File: src/rtl/mips_isa_pkg.sv
// Shared MIPS ISA constants: opcodes (also used by the control decoder),
// loader request kinds and the loader FSM state encoding.
package mips_isa_pkg;

  localparam logic [5:0] OP_RTYPE = 6'b000000;
  localparam logic [5:0] OP_LW    = 6'b100011;
  localparam logic [5:0] OP_SW    = 6'b101011;
  localparam logic [5:0] OP_BEQ   = 6'b000100;
  localparam logic [5:0] OP_ADDI  = 6'b001000;
  localparam logic [5:0] OP_J     = 6'b000010;
  localparam logic [5:0] OP_JAL   = 6'b000011;

  typedef enum logic [2:0] {
    K_RTYPE   = 3'd0,
    K_LW      = 3'd1,
    K_SW      = 3'd2,
    K_BEQ     = 3'd3,
    K_ADDI    = 3'd4,
    K_J       = 3'd5,
    K_JAL     = 3'd6,
    K_ILLEGAL = 3'd7
  } kind_e;

  typedef enum logic [1:0] {
    S_IDLE  = 2'd0,
    S_LOAD  = 2'd1,
    S_DONE  = 2'd2,
    S_ERROR = 2'd3
  } state_e;

endpackage

File: src/rtl/mips_instr_pack.sv
// Combinational field packer: request kind + fields -> 32-bit R/I/J word.
module mips_instr_pack
  import mips_isa_pkg::*;
(
  input  logic [2:0]  kind,
  input  logic [4:0]  rs,
  input  logic [4:0]  rt,
  input  logic [4:0]  rd,
  input  logic [4:0]  shamt,
  input  logic [5:0]  funct,
  input  logic [15:0] imm,
  input  logic [25:0] target,
  output logic [31:0] word,
  output logic        illegal
);

  always_comb begin
    word    = '0;
    illegal = 1'b0;
    case (kind_e'(kind))
      K_RTYPE: word = {OP_RTYPE, rs, rt, rd, shamt, funct};
      K_LW:    word = {OP_LW,    rs, rt, imm};
      K_SW:    word = {OP_SW,    rs, rt, imm};
      K_BEQ:   word = {OP_BEQ,   rs, rt, imm};
      K_ADDI:  word = {OP_ADDI,  rs, rt, imm};
      K_J:     word = {OP_J,     target};
      K_JAL:   word = {OP_JAL,   target};
      default: illegal = 1'b1;
    endcase
  end

endmodule

File: src/rtl/instr_encode_loader.sv
// Streams field-level instruction requests into instruction memory, one
// encoded word per cycle, one cycle after each accepted request.
module instr_encode_loader
  import mips_isa_pkg::*;
#(
  parameter int ADDR_W    = 8,
  parameter int BASE_ADDR = 0
) (
  input  logic              clk,
  input  logic              reset,
  input  logic              start,
  input  logic              in_valid,
  output logic              in_ready,
  input  logic [2:0]        in_kind,
  input  logic [4:0]        in_rs,
  input  logic [4:0]        in_rt,
  input  logic [4:0]        in_rd,
  input  logic [4:0]        in_shamt,
  input  logic [5:0]        in_funct,
  input  logic [15:0]       in_imm,
  input  logic [25:0]       in_target,
  input  logic              in_last,
  output logic              imem_we,
  output logic [ADDR_W-1:0] imem_addr,
  output logic [31:0]       imem_wdata,
  output logic [ADDR_W:0]   word_count,
  output logic              load_done,
  output logic              err_illegal,
  output logic              err_overflow
);

  localparam logic [ADDR_W-1:0] LAST_SLOT = '1;
  localparam logic [ADDR_W-1:0] BASE      = ADDR_W'(BASE_ADDR);

  state_e            state, state_nxt;
  logic [ADDR_W-1:0] ptr;
  logic              pend_q, last_q;
  logic [31:0]       word_q;
  logic [31:0]       pk_word;
  logic              pk_illegal;
  logic              accept, arm;

  mips_instr_pack u_pack (
    .kind   (in_kind),
    .rs     (in_rs),
    .rt     (in_rt),
    .rd     (in_rd),
    .shamt  (in_shamt),
    .funct  (in_funct),
    .imm    (in_imm),
    .target (in_target),
    .word   (pk_word),
    .illegal(pk_illegal)
  );

  // Stall once the pending write is the program's last or fills the top slot.
  assign in_ready  = (state == S_LOAD) && !(pend_q && (last_q || ptr == LAST_SLOT));
  assign accept    = in_valid && in_ready;
  assign arm       = start && (state != S_LOAD);
  assign load_done = (state == S_DONE);

  // Reset suppresses a write combinationally so it never escapes that cycle.
  assign imem_we    = pend_q && !reset;
  assign imem_addr  = imem_we ? ptr : '0;
  assign imem_wdata = imem_we ? word_q : '0;

  always_ff @(posedge clk) begin
    if (reset) state <= S_IDLE;
    else       state <= state_nxt;
  end

  always_comb begin
    state_nxt = state;
    case (state)
      S_LOAD: begin
        if (accept && pk_illegal)               state_nxt = S_ERROR;
        else if (pend_q && last_q)              state_nxt = S_DONE;
        else if (pend_q && ptr == LAST_SLOT)    state_nxt = S_ERROR;
      end
      default: if (start)                       state_nxt = S_LOAD;
    endcase
  end

  always_ff @(posedge clk) begin
    if (reset) begin
      pend_q       <= 1'b0;
      last_q       <= 1'b0;
      word_q       <= '0;
      ptr          <= BASE;
      word_count   <= '0;
      err_illegal  <= 1'b0;
      err_overflow <= 1'b0;
    end else if (arm) begin
      pend_q       <= 1'b0;
      ptr          <= BASE;
      word_count   <= '0;
      err_illegal  <= 1'b0;
      err_overflow <= 1'b0;
    end else if (state == S_LOAD) begin
      pend_q <= accept && !pk_illegal;
      if (accept) begin
        word_q <= pk_word;
        last_q <= in_last;
      end
      if (accept && pk_illegal) err_illegal <= 1'b1;
      if (pend_q) begin
        word_count <= word_count + 1'b1;
        // The pointer parks on the top slot rather than wrapping.
        if (ptr != LAST_SLOT)  ptr <= ptr + 1'b1;
        else if (!last_q)      err_overflow <= 1'b1;
      end
    end
  end

endmodule

File: config.mk
export PLATFORM = ihp-sg13g2
export DESIGN_NAME = instr_encode_loader
export DESIGN_NICKNAME = d
export VERILOG_FILES = /design/src/rtl/mips_isa_pkg.sv /design/src/rtl/mips_instr_pack.sv /design/src/rtl/instr_encode_loader.sv
export SDC_FILE = /design/constraint.sdc
export NUM_CORES = 1
export LEC_CHECK = 0
export BUFFER_PORTS_ARGS = -buffer_cell sg13g2_buf_2
export CORE_ASPECT_RATIO = 0.7
export CORE_MARGIN = 17
export CORE_UTILIZATION = 48
export CTS_CLUSTER_SIZE = 6
export DETAILED_ROUTE_END_ITERATION = 7
export PLACE_DENSITY = 0.78
export SETUP_SLACK_MARGIN = 0.05
export SYNTH_ARGS = -nofsm -noshare
export SYNTH_HDL_FRONTEND = slang
export SYNTH_SLANG_ARGS = --single-unit
File: constraint.sdc
create_clock -name clk -period 1 [get_ports clk]
set_input_delay 0.2 -clock clk [delete_from_list [all_inputs] [get_ports clk]]
set_output_delay 0.2 -clock clk [all_outputs]
set_load 0.1 [all_outputs]
==> results of run 1 <==
[cells in the mapped netlist, types with 6 or more instances]
| cell | instances |
|---|---|
| a21oi_1 | 54 |
| a221oi_1 | 16 |
| a22oi_1 | 22 |
| and2_1 | 54 |
| buf_1 | 22 |
| buf_2 | 13 |
| buf_8 | 7 |
| dfrbpq_1 | 54 |
| inv_1 | 9 |
| mux2_1 | 16 |
| nand2_1 | 45 |
| nand2b_1 | 33 |
| nor2_1 | 37 |
| nor2b_1 | 18 |
| nor3_1 | 14 |
| o21ai_1 | 26 |
| xnor2_1 | 6 |
[flip-flops by register name, indices dropped and copies added, names as in the netlist]
name and cells:
err_overflow 1, word_count 9, word_q 31, last_q 1, err_illegal 1, ptr 8, pend_q 1, state 2
[cell type report]
class                           count  area [sq um]  area share
Clock inverter                      2         10.89   0.0009548
Timing Repair Buffer              253          4200      0.3684
Multi-Input combinational cell    369          3801      0.3334
Inverter                            9         72.58    0.006365
Sequential cell                    54          2669      0.2341
Clock buffer                       14         248.6     0.02180
Tie cell                           55         399.2     0.03501
[final timing paths]
kind	slack, ps	cells past startpoint	to	start
worst max-delay path	-310	9	ptr[3]	pend_q
worst min-delay path	210	3	last_q	in_last
worst max register to register	-310	9	ptr[3]	pend_q
worst min register to register	290	2	err_overflow	err_overflow
[power groups by stage]
stage	clock [mW]	combinational, mW	sequential, mW
5_1_grt	1.38	0.882	3.08
6_report	1.30	0.831	3.07
4_1_cts	1.28	0.760	3.07
3_5_place_dp	0	0.715	3.10
3_3_place_gp	0	0.675	3.10
2_1_floorplan	0	0.460	3.09
[what timing repair did]
item                       4_1_cts  5_1_grt
gates cloned                     0        0
setup buffers                   25       13
hold buffers                     0        0
pin swaps                       20       12
gates resized for setup         61       19
setup endpoints to repair       89       95
[through the flow]
stage	TNS (ps)	instances	total power [mW]
2_1_floorplan	-3014	533	3.546
3_3_place_gp	-845.5	708	3.772
3_5_place_dp	-3839	710	3.812
4_1_cts	-7467	746	5.113
5_1_grt	-19470	756	5.343
6_report	-15150	756	5.202
[metal layers]
layer	GRT usage	up-vias	wire, microns	share of wire
Metal1	-	2174	-	-
Metal3	0.1635	361	9193	0.40
Metal2	0.3127	2234	11350	0.49
Metal5	0	-	60	0.0026
Metal4	0.006227	7	2579	0.11
[logic make-up (layout without fill, tap and decap cells)]
logic type	count (synthesis)	in the layout	synth area share
and+or+nand+nor	223	223	0.2838
AOI/OAI and AO/OA	121	121	0.1823
buffers and inverters	55	278	0.08083
DFF	54	54	0.3890
muxes	16	16	0.04268
xor gates and xnor gates	9	9	0.01921
other	2	55	0.002134
[worst max-delay path: stages, from the launching register on]
cell and delay, ps:
dfrbpq_2 220, buf_1 120, buf_8 90, nand3b_1 110, buf_4 130, buf_2 90
nor2_2 100, buf_1 120, nand2_1 80, a21oi_1 110
==> summary.md, run 1 <==
| Metric | Value |
|---|---|
| Sequential share of power | 0.591 |
| Clock latency on the worst-skew pair | 180 ps |
| Synth unique cells | 34 |
| Kind of critical path | flop to flop |
| Dominant synthesized flop cell | dfrbpq_1 |
| Final hold vios | 0 |
| Root buf cell | buf_8 |
| GRT Util Overall | 0.1158 |
| Htree depth | 3 |
| Slew Limit Headroom | 0.9116 |
| GR Overflow Total | 0 |
| DR vias/cell | 6.317 |
| Initial antenna violation count | 0 |
| Routed Antenna Nets | 0 |
| Post-Route WL | 23180 microns |
| Global-route wire length before repair | 31330 microns |
| Worst Path Arrival | 1360 ps |
| Max-fanout violation count | 0 |
| Router iterations before antenna repair | 5 |
| Comb power frac | 0.160 |
| Power density cells | 456.3 mW/mm^2 |
| Switching fraction of total power | 0.2023 |
| VDD IR max | 0.01842 V |
| Die Y | 133.6 microns |
| Failing checks | negative setup slack |
| Fmax | 0.7621 GHz |
| Worst hold slack | 212.2 ps |
| Clock sinks | 54 |
| # diodes | 0 |
| Ports | 130 |
| Nets | 827 |
| Final WS setup | -312.1 ps |
| CTS tree | done |
| IO buf count | 128 |
| Max FO, Critical Path | 6 |
| WL/cell | 30.66 microns |
| Tcrit/Tclk final | 1.312 |
| Largest net degree at the start of global routing | 9 |
| Cell count after synthesis | 480 |
| Clock share of power | 0.249 |
| Die ar. | 0.02355 sq mm |
| Max Cap Viol | 0 |
| First DRT Iteration DRCs | 374 |
| Mapped Area | 0.006802 sq mm |
| Worst min path class | primary input to flop |
| Crit end category | flop |
| Worst Setup Start Kind | flop |
| Int Pwr | 4.149 mW |
| TAP cells | 0 |
| Commonest non-fill, non-tap cells in the layout | buf_2 (117), buf_1 (65), tiehi (54) |
| Total vias in the final route | 4776 |
| Minimum clock period | 1312 ps |
| DRC | 0 |
| Switch Pwr | 1.052 mW |
| Core area | 0.01338 sq mm |
| Main area contributors after synthesis | dfrbpq_1 (39%), a21oi_1 (7.2%), and2_1 (7.2%), nand2_1 (4.8%), nand2b_1 (4.4%) |
| Routability Congestion | 0.5323 |
| Pre-CTS setup slack | -184.4 ps |
| Clock buffer depth | 2 |
| Synthesis-to-finish area growth | 67.62% |
| Sequential share of the synthesized area | 0.3890 |
| CTS clk-pin slew, worst paths | 40 ps |
| Final core occ | 0.8521 |
| Commonest non-fill, non-tap cell in the layout | buf_2 |
| Worst Tran Pin Value | 221.6 ps |
| Area after DPL | 0.01039 sq mm |
| Starting density of the core | 0.5083 |
| Max-slew violations | 0 |
| Yosys top cell area share | 0.3890 |
| Detail Placement HPWL | 15140 microns |
| Die width | 176.3 microns |
| Final Instance Area | 0.01140 sq mm |
| Synth warn | 1 |
| FILL cells | 416 |
| Clock skew | 5.396 ps |
| Number of global-route vias before repair | 4468 |
| Outcome | complete, but fails checks |
| Setup violations, final | 91 |
| Flops & latches, synth | 54 |
| RSZ-0062 raised after global routing | true |
| Ratio of cells with drive above 1 in the final layout | 0.3783 |
| Num CTS Buffers | 9 |
| Syn Area/Cell | 14.17 sq um |
| Critical path required time | 1040 ps |
| Area leader, netlist | dfrbpq_1 |
| Leak pwr | 277.6 nW |
| Placement Rows | 25 |
Note: power is estimated with default switching activity, not from simulation.
==> run 2, diff against run 1 <==
- clock period: 1 -> 1.1 ns (I/O delays scaled with it)
==> run 2 against run 1 <==
The run still ends with negative setup slack unresolved. Combinational power is 17% lower. Worst hold slack improved by 7.1 ps. Clock-buffer cell count fell by 1. Clock power down 11%. Non-clock buffer count fell by 24. Clock skew decreased by 1.6 ps. First-iteration DRC count down 31%. Routed wire length fell by 18%. Utilization shrank 3.9 points. Critical endpoint is now word_q[9].
==> summary.md, run 2 (synthesis gave the netlist of run 1 again) <==
| Metric | Value |
|---|---|
| Outcome | complete, but fails checks (unchanged) |
| Failing checks | negative setup slack (unchanged) |
| Setup violations, final | 64 (was 91) |
| Worst Path Buf+Inv | 2 (was 5) |
| Tcrit/Tclk final | 1.063 (was 1.312) |
| Die ar. | 0.02355 sq mm (unchanged) |
| Power density cells | 426.6 mW/mm^2 (was 456.3 mW/mm^2) |
| Slew Limit Headroom | 0.9130 (was 0.9116) |
| Routed Antenna Nets | 0 (unchanged) |
| Minimum clock period | 1169 ps (was 1312 ps) |
| CP top delay family | compound AO/OA/AOI/OAI gates (was buffers and inverters) |
| Fmax | 0.8551 GHz (was 0.7621 GHz) |
| Final WS setup | -69.41 ps (was -312.1 ps) |
| FILL cells | 495 (was 416) |
| Hold Path Cell Cnt | 3 (unchanged) |
| CTS tree | done (unchanged) |
| WHS Endpoint | last_q (unchanged) |
| WL/cell | 26.11 microns (was 30.66 microns) |
| Switch Pwr | 0.9063 mW (was 1.052 mW) |
| Leak pwr | 289.6 nW (was 277.6 nW) |
| Root buf cell | buf_8 (unchanged) |
| Global-route wire length before repair | 27940 microns (was 31330 microns) |
| Switching fraction of total power | 0.1952 (was 0.2023) |
| Hold Path Origin | in_last (unchanged) |
| Initial antenna violation count | 0 (unchanged) |
| Post-Route WL | 19080 microns (was 23180 microns) |
| Comb power frac | 0.148 (was 0.160) |
| Ratio of cells with drive above 1 in the final layout | 0.3639 (was 0.3783) |
| Clock latency on the worst-skew pair | 180 ps (about the same) |
| Critical path required time | 1130 ps (was 1040 ps) |
| Final instance count without filler cells | 731 (was 756) |
| Die Y | 133.6 microns (unchanged) |
| Placed cells | 702 (was 710) |
| Clock skew | 3.761 ps (was 5.396 ps) |
| Placement Rows | 25 (unchanged) |
| Max-fanout violation count | 0 (unchanged) |
| Int Pwr | 3.736 mW (was 4.149 mW) |
| GR Overflow Total | 0 (unchanged) |
| TAP cells | 0 (unchanged) |
| Num CTS Buffers | 9 (unchanged) |
| Core area | 0.01338 sq mm (unchanged) |
| Sum Neg Setup Slack | -2485 ps (was -15150 ps) |
| Max FO, Critical Path | 8 (was 6) |
| Nets | 803 (was 827) |
| Biggest regs | word_q: 31 flops, word_count: 9 flops, ptr: 8 flops (unchanged) |
| Crit end category | flop (unchanged) |
| Reg area | 0.002665 sq mm (was 0.002669 sq mm) |
| Ports | 130 (unchanged) |
| # diodes | 0 (unchanged) |
| Clock buffer depth | 2 (unchanged) |
| RSZ-0062 raised after global routing | true (unchanged) |
| Worst Path Arrival | 1200 ps (was 1360 ps) |
| Detail Placement HPWL | 14650 microns (was 15140 microns) |
| CTS clk-pin slew, worst paths | 30 ps (was 40 ps) |
| Worst reg2reg setup slack | -70 ps (was -310 ps) |
| Largest net degree at the start of global routing | 9 (unchanged) |
| IO buf count | 128 (unchanged) |
| Sequential share of power | 0.602 (was 0.591) |
| Final core occ | 0.8132 (was 0.8521) |
| Die width | 176.3 microns (unchanged) |
| Area occupied by multi-input gates | 0.003749 sq mm (was 0.003801 sq mm) |
| VDD IR max | 0.007610 V (was 0.01842 V) |
| Routability Congestion | 0.5279 (was 0.5323) |
| Max reg flops | 31 (unchanged) |
| Commonest non-fill, non-tap cells in the layout | buf_2 (119), tiehi (54), a21oi_1 (53) (was buf_2 (117), buf_1 (65), tiehi (54)) |
| First DRT Iteration DRCs | 257 (was 374) |
| Final hold vios | 0 (unchanged) |
| Htree depth | 3 (unchanged) |
| Kind of critical path | flop to flop (unchanged) |
| Power, Total | 4.642 mW (was 5.202 mW) |
| Max Cap Viol | 0 (unchanged) |
| Max-slew violations | 0 (unchanged) |
| Worst Reg2Reg Path Length in Cells | 6 (was 9) |
| Worst Setup Start Kind | flop (unchanged) |
| R2R Path Start | ptr[2] (was pend_q) |
| Commonest non-fill, non-tap cell in the layout | buf_2 (unchanged) |
| Starting density of the core | 0.5083 (unchanged) |
| GRT Util Overall | 0.1033 (was 0.1158) |
| Most flops, register | word_q (unchanged) |
| DR vias/cell | 5.840 (was 6.317) |
| DRC | 0 (unchanged) |
| CP max stage delay | 220 ps (about the same) |
| Total vias in the final route | 4269 (was 4776) |
| Clock sinks | 54 (unchanged) |
| Crit-path cells | and4_2 -> a21o_2 -> buf_2 -> a21oi_2 -> buf_8 -> a221oi_1 (was buf_1 -> buf_8 -> nand3b_1 -> buf_4 -> buf_2 -> nor2_2 -> buf_1 -> nand2_1 -> a21oi_1) |
| Synthesis-to-finish area growth | 59.96% (was 67.62%) |
| Number of global-route vias before repair | 4203 (was 4468) |
| Worst hold slack | 219.3 ps (was 212.2 ps) |
| Slowest CP cell | and4_2 (was dfrbpq_2) |
| Clock share of power | 0.250 (was 0.249) |
| Router iterations before antenna repair | 4 (was 5) |
| Reg-to-reg critical path endpoint | word_q[9] (was ptr[3]) |
| Worst min path class | primary input to flop (unchanged) |
| Worst Tran Pin Value | 218.1 ps (was 221.6 ps) |
## run 2: repair_timing
| item | 4_1_cts | 5_1_grt |
|---|---|---|
| endpoints found under the setup margin | 77 | 93 |
| pin swaps | 5 | 6 |
| endpoints found under the hold margin | 0 | 0 |
| resized for setup | 21 | 30 |
| hold buffers | 0 | 0 |
| setup buffers | 9 | 7 |
## run 2: cell type report
cell class	count	area share
Timing Repair Buffer	229	0.3453
Multi-Input combinational cell	369	0.3445
Sequential cell	54	0.2450
Tie cell	55	0.03668
Clock buffer	13	0.02218
Inverter	9	0.005336
Clock inverter	2	0.001000
## run 2: worst max-delay path by stage
| stage | startpoint | to | slack, ps | depth (start not counted) |
|---|---|---|---|---|
| after floorplan | reset | imem_addr[0] | -50 | 4 |
| after global placement | in_kind[1] | word_q[4] | 20 | 6 |
| after detailed placement | in_kind[1] | word_q[3] | -50 | 6 |
| after CTS | pend_q | imem_wdata[24] | -70 | 6 |
| after global routing | pend_q | imem_wdata[11] | -120 | 6 |
| final | ptr[2] | word_q[9] | -70 | 6 |
## run 2: routing by layer
layer / GRT usage / up-vias / wire [microns]
Metal1: - / 2129 / -
Metal3: 0.1618 / 172 / 8118
Metal4: 0.005059 / 7 / 1132
Metal2: 0.2588 / 1961 / 9801
Metal5: 0 / - / 31
## run 2: metrics by stage
step	area [sq um]	setup slack (ps)
5_1_grt	10880	-115.4
3_3_place_gp	10240	18.07
4_1_cts	10710	-73.07
2_1_floorplan	7477	-47.94
3_5_place_dp	10240	-45.60
6_report	10880	-69.41
## run 2: power groups by stage
stage                     registers [mW]  clock network, mW  logic, mW
final                               2.79               1.16      0.686
after CTS                           2.79               1.17      0.657
after detailed placement            2.82                  0      0.627
after floorplan                     2.80                  0      0.412
after global routing                2.80               1.24      0.738
after global placement              2.81                  0      0.599
## run 2: tightest hold or removal path, cell delays in order
cell and delay [ps]:
buf_2 60, nand3_1 40, a21oi_1 50
==> run 3, diff against run 2 <==
- SKIP_LAST_GASP: not set -> 1
==> run 3 against run 2 <==
Largest power group unchanged. Die area unchanged. Combinational power hardly changed. The run still ends with negative setup slack unresolved. Sequential share of layout area about the same. Clock-buffer cell count unchanged. Global-route usage is the same. Cell area hardly changed. First-iteration DRC count up 1.9%. Sequential power about the same.
==> summary.md, run 3 (synthesis gave the netlist of run 1 again) <==
| Metric | Value |
|---|---|
| Worst reg2reg setup slack | -70 ps (about the same) |
| Worst Tran Pin Value | 218.6 ps (was 218.1 ps) |
| Failing checks | negative setup slack (unchanged) |
| Placement Rows | 25 (unchanged) |
| DRC | 0 (unchanged) |
| Routed Antenna Nets | 0 (unchanged) |
| Core area | 0.01338 sq mm (unchanged) |
| IO buf count | 128 (unchanged) |
| Tcrit/Tclk final | 1.062 (was 1.063) |
| CTS clk-pin slew, worst paths | 30 ps (about the same) |
| Final WS setup | -68.33 ps (was -69.41 ps) |
| Hold Path Origin | in_last (unchanged) |
| Commonest non-fill, non-tap cells in the layout | buf_2 (118), tiehi (54), a21oi_1 (53) (was buf_2 (119), tiehi (54), a21oi_1 (53)) |
| Clock share of power | 0.250 (about the same) |
| Die width | 176.3 microns (unchanged) |
| Worst Reg2Reg Path Length in Cells | 6 (unchanged) |
| Die Y | 133.6 microns (unchanged) |
| Detail Placement HPWL | 14650 microns (unchanged) |
| Die ar. | 0.02355 sq mm (unchanged) |
| VDD IR max | 0.007614 V (was 0.007610 V) |
| Num CTS Buffers | 9 (unchanged) |
| Max Cap Viol | 0 (unchanged) |
| Number of global-route vias before repair | 4203 (unchanged) |
| First DRT Iteration DRCs | 262 (was 257) |
| WHS Endpoint | last_q (unchanged) |
| Sum Neg Setup Slack | -2497 ps (was -2485 ps) |
| Area after DPL | 0.01024 sq mm (unchanged) |
| RSZ-0062 raised after global routing | true (unchanged) |
| Clock latency on the worst-skew pair | 180 ps (about the same) |
| Int Pwr | 3.736 mW (about the same) |
| Biggest regs | word_q: 31 flops, word_count: 9 flops, ptr: 8 flops (unchanged) |
| Final hold vios | 0 (unchanged) |
| Worst Setup Start Kind | flop (unchanged) |
| TAP cells | 0 (unchanged) |
| DR vias/cell | 5.841 (was 5.840) |
| # diodes | 0 (unchanged) |
| Outcome | complete, but fails checks (unchanged) |
| Largest net degree at the start of global routing | 9 (unchanged) |
| Leak pwr | 289.5 nW (was 289.6 nW) |
| Total vias in the final route | 4270 (was 4269) |
| Critical path required time | 1130 ps (about the same) |
| Max FO, Critical Path | 8 (unchanged) |
| Final instance count without filler cells | 731 (unchanged) |
| Placed cells | 702 (unchanged) |
| Max reg flops | 31 (unchanged) |
| Max-slew violations | 0 (unchanged) |
| Minimum clock period | 1168 ps (was 1169 ps) |
| Fmax | 0.8559 GHz (was 0.8551 GHz) |
| Crit end category | flop (unchanged) |
| Ports | 130 (unchanged) |
| Clock sinks | 54 (unchanged) |
| GRT Util Overall | 0.1033 (unchanged) |
| Power density cells | 426.5 mW/mm^2 (was 426.6 mW/mm^2) |
| Switch Pwr | 0.9036 mW (was 0.9063 mW) |
| CTS tree | done (unchanged) |
| Root buf cell | buf_8 (unchanged) |
| Sequential share of power | 0.602 (about the same) |
| WL/cell | 26.14 microns (was 26.11 microns) |
| Most flops, register | word_q (unchanged) |
| Routability Congestion | 0.5279 (unchanged) |
| Worst min path class | primary input to flop (unchanged) |
| Ratio of cells with drive above 1 in the final layout | 0.3625 (was 0.3639) |
| Reg-to-reg critical path endpoint | word_q[9] (unchanged) |
| Worst Path Arrival | 1200 ps (about the same) |
| Hold Path Cell Cnt | 3 (unchanged) |
| Nets | 803 (unchanged) |
| Synthesis-to-finish area growth | 59.94% (was 59.96%) |
| Starting density of the core | 0.5083 (unchanged) |
| Max-fanout violation count | 0 (unchanged) |
| Post-CTS Hold Buffers | 0 (unchanged) |
| Slew Limit Headroom | 0.9128 (was 0.9130) |
| Setup violations, final | 64 (unchanged) |
| Post-Route WL | 19110 microns (was 19080 microns) |
| Final Instance Area | 0.01088 sq mm (about the same) |
| R2R Path Start | ptr[2] (unchanged) |
| Commonest non-fill, non-tap cell in the layout | buf_2 (unchanged) |
| Clock buffer depth | 2 (unchanged) |
| Clock skew | 3.532 ps (was 3.761 ps) |
| GR Overflow Total | 0 (unchanged) |
| Switching fraction of total power | 0.1948 (was 0.1952) |
| Kind of critical path | flop to flop (unchanged) |
| Initial antenna violation count | 0 (unchanged) |
| Htree depth | 3 (unchanged) |
| Global-route wire length before repair | 27940 microns (unchanged) |
| Router iterations before antenna repair | 4 (unchanged) |
| Comb power frac | 0.148 (about the same) |
[run 3: cell types whose count changed in the layout (fill, tap and decap cells not counted)]
cell	before	now
buf_2	119	118
buf_1	50	51
[run 3: repair_timing]
action / in CTS / in global routing
setup endpoints to repair: 77 / 93
setup buffers: 9 / 7
gates cloned: 0 / 0
pin swaps: 5 / 5
resized for setup: 21 / 29
[run 3: worst max-delay path: stages (launching register included)]
cell	delay, ps
dfrbpq_1	190
and4_2	220
a21o_2	140
buf_2	80
a21oi_2	110
buf_8	130
a221oi_1	150
[run 3: worst max-delay path by stage]
stage | startpoint | endpoint
global placement | in_kind[1] | word_q[4]
floorplan | reset | imem_addr[0]
global route | pend_q | imem_wdata[11]
CTS | pend_q | imem_wdata[24]
finish | ptr[2] | word_q[9]
detailed placement | in_kind[1] | word_q[3]
[run 3: layout make-up]
type	instances	area (sq um)
inverter	9	58.06
clock inverter	2	10.89
tie	55	399.2
clock buffer	13	241.3
sequential	54	2665
timing repair buffer	229	3756
fill	496	2502
multi-input combinational	369	3749
[run 3: layer usage]
metal / vias to the layer above / GRT usage / routed length (microns)
Metal2: 1981 / 0.2588 / 9945
Metal5: - / 0 / 14
Metal4: 2 / 0.005059 / 1004
Metal1: 2127 / - / -
Metal3: 160 / 0.1618 / 8146
[run 3: metrics by stage]
stage                     setup slack, ps  hold WS, ps  power, mW    util
after detailed placement           -45.60        294.5      3.443  0.7654
after global placement              18.07        274.6      3.414  0.7654
after global routing               -115.4        209.2      4.778  0.8130
after floorplan                    -47.94        277.8      3.217       -
final                              -68.33        219.2      4.639  0.8130
after CTS                          -73.07        217.7      4.617  0.8005
[run 3: power groups by stage]
stage | logic (mW) | registers, mW | clock network (mW)
6_report | 0.687 | 2.79 | 1.16
5_1_grt | 0.738 | 2.80 | 1.24
3_5_place_dp | 0.627 | 2.82 | 0
4_1_cts | 0.657 | 2.79 | 1.17
3_3_place_gp | 0.599 | 2.81 | 0
2_1_floorplan | 0.412 | 2.80 | 0
